===== src/rtl/hilo_pkg.sv =====
// Shared types and constants for the HI/LO multiply/divide sequencer.
package hilo_pkg;

   typedef enum logic [1:0] {
      OP_MUL  = 2'b00,
      OP_DIV  = 2'b01,
      OP_MULU = 2'b10,
      OP_DIVU = 2'b11
   } op_e;

   typedef enum logic [2:0] {
      IDLE  = 3'd0,
      PREP  = 3'd1,
      RUN   = 3'd2,
      FIXUP = 3'd3,
      DONE  = 3'd4
   } state_e;

   // Widest operand the divide-by-zero constant can cover.
   localparam int unsigned MAX_DATA_WIDTH = 64;
   localparam logic [MAX_DATA_WIDTH-1:0] DIV0_LO = '1;

   function automatic logic is_div_op(input op_e op);
      return (op == OP_DIV) || (op == OP_DIVU);
   endfunction

endpackage


===== src/rtl/hilo_muldiv_ctrl_addsub.sv =====
// W+1-bit adder/subtractor with carry-out, shared by the multiply
// accumulate step and the restoring-divide trial subtract.
module muldiv_addsub #(
   parameter int unsigned DATA_WIDTH = 32
) (
   input  logic [DATA_WIDTH:0] i_a,
   input  logic [DATA_WIDTH:0] i_b,
   input  logic                i_sub,
   output logic [DATA_WIDTH:0] o_sum,
   output logic                o_cout
);

   logic [DATA_WIDTH:0]   w_b_eff;
   logic [DATA_WIDTH+1:0] w_full;

   // Subtract as a + ~b + 1; carry-out high means a >= b.
   assign w_b_eff = i_sub ? ~i_b : i_b;
   assign w_full  = {1'b0, i_a} + {1'b0, w_b_eff} + {{(DATA_WIDTH+1){1'b0}}, i_sub};
   assign o_sum   = w_full[DATA_WIDTH:0];
   assign o_cout  = w_full[DATA_WIDTH+1];

endmodule


===== src/rtl/hilo_muldiv_ctrl.sv =====
// Iterative radix-2 multiply / restoring divide feeding the HI/LO pair.
// HILO_MULDIV_UNSIGNED_EN enables MULU/DIVU; otherwise every op is signed.
//
// state | meaning
// IDLE  | waiting for start; latches op, a, b
// PREP  | forms magnitudes and result signs; catches divide by zero
// RUN   | one shift-add / trial-subtract iteration per cycle
// FIXUP | negates product, quotient or remainder as required
// DONE  | done / hilo_en pulse with hilo_d valid
module hilo_muldiv_ctrl
   import hilo_pkg::*;
#(
   parameter int unsigned DATA_WIDTH = 32
) (
   input  logic                    i_clock,
   input  logic                    i_clear,
   input  logic                    i_start,
   input  logic [1:0]              i_op,
   input  logic [DATA_WIDTH-1:0]   i_a,
   input  logic [DATA_WIDTH-1:0]   i_b,
   output logic                    o_busy,
   output logic                    o_done,
   output logic [2*DATA_WIDTH-1:0] o_hilo_d,
   output logic                    o_hilo_en
);

   localparam int unsigned W  = DATA_WIDTH;
   localparam int unsigned CW = $clog2(DATA_WIDTH) + 1;

   state_e          r_state;
   state_e          w_state_nxt;
   op_e             r_op;
   logic [W-1:0]    r_a;
   logic [W-1:0]    r_b;
   logic [W-1:0]    r_hi;
   logic [W-1:0]    r_lo;
   logic [W-1:0]    r_dsr;
   logic [CW-1:0]   r_cnt;
   logic            r_neg_q;
   logic            r_neg_r;
   logic [2*W-1:0]  r_hilo;

   logic            w_is_div;
   logic            w_signed;
   logic            w_a_neg;
   logic            w_b_neg;
   logic [W-1:0]    w_a_mag;
   logic [W-1:0]    w_b_mag;
   logic            w_b_zero;
   logic            w_div0;
   logic [W:0]      w_as_a;
   logic [W:0]      w_as_b;
   logic [W:0]      w_as_sum;
   logic            w_as_cout;
   logic [W:0]      w_div_shift;
   logic [2*W-1:0]  w_prod;
   logic [2*W-1:0]  w_prod_fix;
   logic [W-1:0]    w_quo_fix;
   logic [W-1:0]    w_rem_fix;
   logic [2*W-1:0]  w_result;

   assign w_is_div = is_div_op(r_op);

`ifdef HILO_MULDIV_UNSIGNED_EN
   assign w_signed = (r_op == OP_MUL) || (r_op == OP_DIV);
`else
   assign w_signed = 1'b1;
`endif

   assign w_a_neg  = w_signed & r_a[W-1];
   assign w_b_neg  = w_signed & r_b[W-1];
   // Magnitude of the most-negative value still fits as an unsigned W-bit number.
   assign w_a_mag  = w_a_neg ? -r_a : r_a;
   assign w_b_mag  = w_b_neg ? -r_b : r_b;
   assign w_b_zero = (r_b == '0);
   assign w_div0   = w_is_div & w_b_zero;

   assign w_div_shift = {r_hi, r_lo[W-1]};
   assign w_as_a      = w_is_div ? w_div_shift : {1'b0, r_hi};
   assign w_as_b      = {1'b0, r_dsr};

   muldiv_addsub #(
      .DATA_WIDTH (W)
   ) u_addsub (
      .i_a    (w_as_a),
      .i_b    (w_as_b),
      .i_sub  (w_is_div),
      .o_sum  (w_as_sum),
      .o_cout (w_as_cout)
   );

   assign w_prod     = {r_hi, r_lo};
   assign w_prod_fix = r_neg_q ? -w_prod : w_prod;
   assign w_quo_fix  = r_neg_q ? -r_lo : r_lo;
   assign w_rem_fix  = r_neg_r ? -r_hi : r_hi;
   assign w_result   = w_is_div ? {w_rem_fix, w_quo_fix} : w_prod_fix;

   always_ff @(posedge i_clock) begin
      if (!i_clear) begin
         r_state <= IDLE;
      end else begin
         r_state <= w_state_nxt;
      end
   end

   always_comb begin
      w_state_nxt = r_state;
      o_busy      = 1'b0;
      o_done      = 1'b0;
      o_hilo_en   = 1'b0;
      case (r_state)
         IDLE: begin
            if (i_start) begin
               w_state_nxt = PREP;
            end
         end
         PREP: begin
            o_busy      = 1'b1;
            w_state_nxt = w_div0 ? DONE : RUN;
         end
         RUN: begin
            o_busy = 1'b1;
            if (r_cnt == CW'(1)) begin
               w_state_nxt = FIXUP;
            end
         end
         FIXUP: begin
            o_busy      = 1'b1;
            w_state_nxt = DONE;
         end
         DONE: begin
            o_done      = 1'b1;
            o_hilo_en   = 1'b1;
            w_state_nxt = IDLE;
         end
         default: begin
            w_state_nxt = IDLE;
         end
      endcase
   end

   always_ff @(posedge i_clock) begin
      if (!i_clear) begin
         r_op    <= OP_MUL;
         r_a     <= '0;
         r_b     <= '0;
         r_hi    <= '0;
         r_lo    <= '0;
         r_dsr   <= '0;
         r_cnt   <= '0;
         r_neg_q <= 1'b0;
         r_neg_r <= 1'b0;
         r_hilo  <= '0;
      end else begin
         case (r_state)
            IDLE: begin
               if (i_start) begin
                  r_op <= op_e'(i_op);
                  r_a  <= i_a;
                  r_b  <= i_b;
               end
            end
            PREP: begin
               r_neg_q <= w_a_neg ^ w_b_neg;
               r_neg_r <= w_a_neg;
               r_hi    <= '0;
               r_cnt   <= CW'(W);
               if (w_is_div) begin
                  r_lo  <= w_a_mag;
                  r_dsr <= w_b_mag;
               end else begin
                  r_lo  <= w_b_mag;
                  r_dsr <= w_a_mag;
               end
               if (w_div0) begin
                  r_hilo <= {r_a, DIV0_LO[W-1:0]};
               end
            end
            RUN: begin
               r_cnt <= r_cnt - CW'(1);
               if (w_is_div) begin
                  // Dividend bits leave the top of LO as quotient bits enter the bottom.
                  r_hi <= w_as_cout ? w_as_sum[W-1:0] : w_div_shift[W-1:0];
                  r_lo <= {r_lo[W-2:0], w_as_cout};
               end else if (r_lo[0]) begin
                  r_hi <= w_as_sum[W:1];
                  r_lo <= {w_as_sum[0], r_lo[W-1:1]};
               end else begin
                  r_hi <= {1'b0, r_hi[W-1:1]};
                  r_lo <= {r_hi[0], r_lo[W-1:1]};
               end
            end
            FIXUP: begin
               r_hilo <= w_result;
            end
            default: begin
            end
         endcase
      end
   end

   assign o_hilo_d = r_hilo;

endmodule


===== config.mk =====
export PLATFORM = asap7
export DESIGN_NAME = hilo_muldiv_ctrl
export DESIGN_NICKNAME = d
export VERILOG_FILES = /design/src/rtl/hilo_pkg.sv /design/src/rtl/hilo_muldiv_ctrl_addsub.sv /design/src/rtl/hilo_muldiv_ctrl.sv
export SDC_FILE = /design/constraint.sdc
export NUM_CORES = 1
export LEC_CHECK = 0
export ABC_AREA = 1
export BUFFER_PORTS_ARGS = -buffer_cell BUFx3_ASAP7_75t_R
export CAP_MARGIN = 20
export CORE_MARGIN = 1
export CORE_UTILIZATION = 45
export CORNER = TC
export DETAILED_ROUTE_END_ITERATION = 10
export GPL_ROUTABILITY_DRIVEN = 0
export HOLD_SLACK_MARGIN = 6.0
export SLEW_MARGIN = 10
export SYNTH_ARGS = -nofsm -noshare
export SYNTH_HDL_FRONTEND = slang
export SYNTH_SLANG_ARGS = --single-unit

===== constraint.sdc =====
# times in ps, capacitances in fF
create_clock -name i_clock -period 1242 [get_ports i_clock]
set_input_delay 124.2 -clock i_clock [delete_from_list [all_inputs] [get_ports i_clock]]
set_output_delay 124.2 -clock i_clock [all_outputs]
set_load 1 [all_outputs]

==> results.toml, run 1 <==
[timing]
fmax_mhz = 1180
worst_pin_slew_ps = 282
rsz0062_at_grt = "no"
drv_slew = 0
period_needed_ps = 845
slew_headroom_pct = 12.0
min_period_over_period_pct = 68.0
fin_worst_skew_ps = 11.1
setup_violations = 0
tns_ps = 0
hold_violations = 0

[clock_network]
cts_made_buffers = 16
cts.sinks = 236
tritoncts = "built"
cts_max_path_buffers = 3
clkTransAtPathRegs_ps = 16
cts_setup_buffers = 0
htreeDepth = 1
clk_latency_ps = 90
postCtsHoldBufs = 0
ctsResizeCount = 0
cts_root_buffer = "BUFx8"

[setup_path]
cp_top_family = "simple AND/OR/NAND/NOR gates"
cp.required_ps = 1316
r2r_start = "r_op[0]"
r2r_end = "r_hi[26]"
end_kind = "flop"
cpPeakStageDelay_ps = 130
worst-path-buf-inv = 3
worstPathCellList = "INVx6 -> BUFx3 -> NAND2x1 -> NAND2x1 -> XOR2x2 -> NOR2x2 -> NAND2x2 -> INVx1 -> AOI21x1 -> NOR2x1 -> OAI21x1 -> NAND2x2 -> OAI21x1 -> NOR2x1 -> OAI21x1 -> AOI21x1"
cp.depth = 16
worstSetupPathType = "flop to flop"
reg2regPathDepth = 16
crit_fanout = 67
reg2reg_slack_ps = 397
crit_slowest_cell = "DFFHQNx3"
path_common_cell = "OAI21x1"
start_kind = "flop"
crit_arrival_ps = 919

[job]
maxCapViolations = 0

[logic_synthesis]
ys_warn_count = 1
yosys-top-cells-area = "DFFHQNx1, NAND2x1, AOI21x1, OAI21x1, NOR2x1"
synth.yosys.seq_area_share_pct = 21.7
synth_seq_cells = 236
yosys.area.top_type = "DFFHQNx1"
synthSimpleGateAreaFrac_pct = 27.3
synth_most_common_cell = "NAND2x1"
synth_common_cells = "NAND2x1, INVx1, AOI21x1"
synth_comb_area_leader = "compound AO/OA/AOI/OAI gates"
synth_compound_area_share_pct = 33.2
synth-async-reset-ratio_pct = 0
synth_cell_types = 43
syn-instance-count = 2826
synthFlopType = "DFFHQNx1"
synth_xor_area_share_pct = 7.97
avgSynthCellArea_um2 = 0.112
synthAdderAreaFrac_pct = 0.230
synth_top_area_share_pct = 21.7
synth_area_um2 = 317
synth_nets = 2896

[routing]
drc = 0
wl_m4_um = 658
post_drt_wl_per_cell_um = 2.69
vias_per_cell = 7.82
wl_m3_um = 4160
dr.pass1.iters = 4
wirelength_um = 8290
dr_total_vias = 24100
first_iter_violations = 396
ant_nets = 0
wl_m2_um = 3360

[floorplan]
start_util_pct = 45.7
dieArea_um2 = 814
ios = 136
die_h_um = 28.5
rows = 97
design.core.area_um2 = 693
die_w_um = 28.5

[global_routing]
grt_use_total_pct = 11.8
grt_pass1_vias = 21100
grt-ovfl-total = 0
grt_max_degree = 107
grt_pass1_wl_um = 12300

[pwr]
ir_worst_vdd_mv = 2.55
clkPwrFrac_pct = 9.1
power_frac_comb_pct = 68.6
pwr_density_cell_mw_per_mm2 = 6190
p_int_w = 0.00105
pwr-share-seq_pct = 22.2
p_sw_share_pct = 48.6
p_switching_w = 0.000992
p_leak_nw = 300

[worst_hold_path]
hold_path_class = "flop to flop"
hold_path_depth = 1
min_to = "o_hilo_d[28]"
hold_start = "o_hilo_d[28]"

[run_status]
status = "completed"

[final_layout]
area_growth_pct = 4.04
post-route-util_pct = 47.6
drive_gt1_share_pct = 25.7
final_nets = 2897
antenna_cells = 0

[placement]
port_buffers = 134
detailed_place_hpwl_um = 6520
[worst register-to-register path: cells and delay by family (launching register included)]
kind / cells / stage delay, ps
AOI/OAI and AO/OA: 5 / 156
and+or+nand+nor: 7 / 242
buffers and inverters: 3 / 256
xor gates and xnor gates: 1 / 49
DFF: 1 / 130
[how the worst max path moves through the flow]
stage | from | endpoint | slack [ps]
finish | r_op[0] | r_hi[26] | 397
global route | r_op[0] | r_hi[26] | 370
CTS | r_op[0] | r_hi[17] | 419
detailed placement | r_op[0] | r_hi[26] | 430
global placement | r_op[0] | r_hi[26] | 442
floorplan | r_op[0] | r_hi[22] | 768
[routing by layer]
layer  vias to the layer above  share of wire (%)  GRT usage (%)
M7                           -                  0              0
M6                           0              0.012              0
M5                           4                1.4           1.21
M4                         142                7.9           1.94
M3                        1266                 50           24.8
M2                       13400                 41           29.1
M1                        9293                  -              -
[per-stage QoR]
stage                     hold slack (ps)  power, W  cells  area [um^2]  worst slack (ps)
after global routing                 60.4   0.00211   3080          330               370
final                                61.2   0.00204   3080          330               397
after detailed placement             60.5   0.00185   3052          323               430
after floorplan                      56.9   0.00166   2826          317               768
after global placement               61.1   0.00184   3052          323               442
after CTS                            61.5   0.00203   3080          330               419
[kinds of logic (layout without fill, tap and decap cells)]
kind of cell	after synthesis	after routing
compound gates	964	964
simple gates	936	936
buf+inv	528	539
flops	236	236
xor+xnor	157	157
fa+ha+maj	5	5
[cell type report]
type | instances | area [um^2]
Clock buffer | 25 | 6.04
Inverter | 354 | 15.7
Sequential cell | 236 | 68.8
Multi-Input combinational cell | 2062 | 218
Clock inverter | 3 | 0.248
Timing Repair Buffer | 157 | 13.9
Tap cell | 243 | 7.09
Fill cell | 3717 | 363
[power groups by stage]
| stage | Clock [W] | Sequential [W] | Combinational (W) |
|---|---|---|---|
| floorplan | 0 | 0.000430 | 0.00123 |
| CTS | 0.000188 | 0.000453 | 0.00139 |
| finish | 0.000186 | 0.000453 | 0.00140 |
| global route | 0.000195 | 0.000457 | 0.00146 |
| detailed placement | 0 | 0.000461 | 0.00139 |
| global placement | 0 | 0.000460 | 0.00138 |
[registers in the layout (all words and copies together), names as in the netlist]
signal and count:
r_cnt 6, r_a 32, r_neg_r 1, r_neg_q 1
o_hilo_d 64, r_state 3, r_op 1, r_b 32
r_lo 32, r_dsr 32, r_hi 32
[placed cells by master, fill, tap and decap left out, types with 6 or more instances in the layout]
cell type    n
AND2x2     102
AND3x1      57
AND4x1      23
AO21x1     220
AOI211x1     7
AOI21x1    255
AOI22x1     12
BUFx16f     14
BUFx3      155
DFFHQNx1   235
INVx1      345
INVx2        7
NAND2x1    386
NAND2x2      9
NAND3x1     29
NOR2x1     252
NOR2x2       8
NOR3x1      14
OA211x2    118
OA21x2     132
OAI21x1    206
OR2x2        8
OR3x1       35
OR4x1        6
XNOR2x2     25
XOR2x2     127
Note: power is estimated with default switching activity, not from simulation.
==> run 2, diff against run 1 <==
clock period = 840 ps   (was 1242 ps; I/O delays follow)
==> results.toml, run 2 (same netlist as run 1, synthesis figures left out) <==
[timing]
drv_slew = 0
slew_headroom_pct = 10.2
fin_worst_skew_ps = 11.4
rsz0062_at_grt = "no"
setup_slack_ps = 148
tns_ps = 0
min_period_over_period_pct = 82.4
setup_violations = 0
period_needed_ps = 692
worst_pin_slew_ps = 287
fmax_mhz = 1450
hold_violations = 0

[floorplan]
dieArea_um2 = 814
design.core.area_um2 = 693
die_w_um = 28.5
rows = 97
die_h_um = 28.5
ios = 136
start_util_pct = 45.7

[clock_network]
cts_max_path_buffers = 3
cts.sinks = 236
postCtsHoldBufs = 0
tritoncts = "built"
cts_setup_buffers = 0
ctsResizeCount = 0
htreeDepth = 1
clkTransAtPathRegs_ps = 16
cts_root_buffer = "BUFx8"
cts_made_buffers = 15
clk_latency_ps = 90

[routing]
wirelength_um = 8400
dr.pass1.iters = 6
ant_nets = 0
dr_total_vias = 24300
post_drt_wl_per_cell_um = 2.72
wl_m3_um = 4160
first_iter_violations = 402
drc = 0
vias_per_cell = 7.88
wl_m4_um = 716
wl_m2_um = 3370

[setup_path]
worstSetupPathType = "flop to flop"
crit_arrival_ps = 760
r2r_start = "r_op[0]"
reg2reg_slack_ps = 148
path_common_cell = "NAND2x1"
end_kind = "flop"
crit_fanout = 67
cp.required_ps = 908
start_kind = "flop"
crit_slowest_cell = "DFFHQNx3"
worst-path-buf-inv = 4
cp_top_family = "simple AND/OR/NAND/NOR gates"
worstPathCellList = "BUFx10 -> XOR2x2 -> INVx1 -> NAND2x1 -> NAND2x2 -> NOR2x1 -> NAND2x2 -> NOR2x1 -> NAND2x1 -> INVx1 -> NAND2x1 -> NAND2x1 -> AOI21x1 -> BUFx6f -> NAND2x1 -> AOI21x1 -> OAI21x1 -> AOI21x1"
r2r_end = "r_hi[6]"
reg2regPathDepth = 18
cpPeakStageDelay_ps = 113

[placement]
pre_cts_slack_ps = 187
detailed_place_hpwl_um = 6570
placedCellCount = 3056
port_buffers = 134

[final_layout]
drive_gt1_share_pct = 25.7
final_cell_mix = "NAND2x1, INVx1, AOI21x1, NOR2x1, DFFHQNx1"
final_nets = 2901
area_growth_pct = 4.40
layout_commonest_cell = "NAND2x1"
layout.cells.non_filler = 3083
largest_reg_flops = 64
antenna_cells = 0

[pwr]
ir_worst_vdd_mv = 3.87
p_leak_nw = 302
pwr_density_cell_mw_per_mm2 = 9140

[worst_hold_path]
min_to = "r_b[0]"
hold_path_class = "input port to flop"
hold_start = "i_b[0]"
hold_path_depth = 2

[global_routing]
grt-ovfl-total = 0
grt_pass1_vias = 21200
grt_use_total_pct = 11.9
grt_pass1_wl_um = 12400
grt_max_degree = 131

[run_status]
status = "completed"

[job]
maxCapViolations = 0
-- run 2: cell count changes in the layout (fill, tap and decap cells not counted) --
cell,delta
BUFx4f,+1
BUFx16f,-2
BUFx2,-2
INVx3,-1
INVx5,-1
BUFx3,-1
INVx8,+1
BUFx6f,+3
BUFx10,+3
BUFx24,+2
-- run 2: power breakdown --
group          switching [W]  total, W  internal [W]  leakage, nW
Sequential          0.000126  0.000663      0.000537         52.7
Clock               0.000127  0.000276      0.000150         9.46
Combinational        0.00122   0.00208      0.000864          240
-- run 2: how the worst max path moves through the flow --
stage | start | end | slack, ps | cells past startpoint
6_report | r_op[0] | r_hi[6] | 148 | 18
5_1_grt | r_op[0] | r_hi[6] | 131 | 18
4_1_cts | r_op[0] | r_hi[20] | 179 | 18
3_5_place_dp | r_op[0] | r_hi[0] | 187 | 18
3_3_place_gp | r_op[0] | r_hi[0] | 195 | 18
2_1_floorplan | r_op[0] | r_hi[22] | 366 | 20
-- run 2: cell type report --
class | instances | area (um^2)
clock inverter | 2 | 0.219
fill | 3790 | 362
tap | 243 | 7.09
clock buffer | 24 | 6.01
sequential | 236 | 68.8
multi-input combinational | 2062 | 218
inverter | 354 | 15.7
timing repair buffer | 162 | 15.0
-- run 2: per-layer routing --
layer	global-route usage (%)	vias to the layer above	part of all wire, %
M1	-	9300	-
M2	29.0	13600	40
M3	24.8	1286	50
M4	2.38	138	8.5
M5	1.52	0	1.8
M6	0	0	0
M7	0	-	0
-- run 2: per-stage QoR --
stage                     area, um^2  total power, W  utilization, %  hold WS, ps
final                            331         0.00302            47.7         26.5
after global routing             331         0.00313            47.7         20.9
after CTS                        330         0.00301            47.7         22.2
after detailed placement         324         0.00274            46.8         60.4
after global placement           324         0.00273            46.8         61.3
after floorplan                  317         0.00246               -         56.9
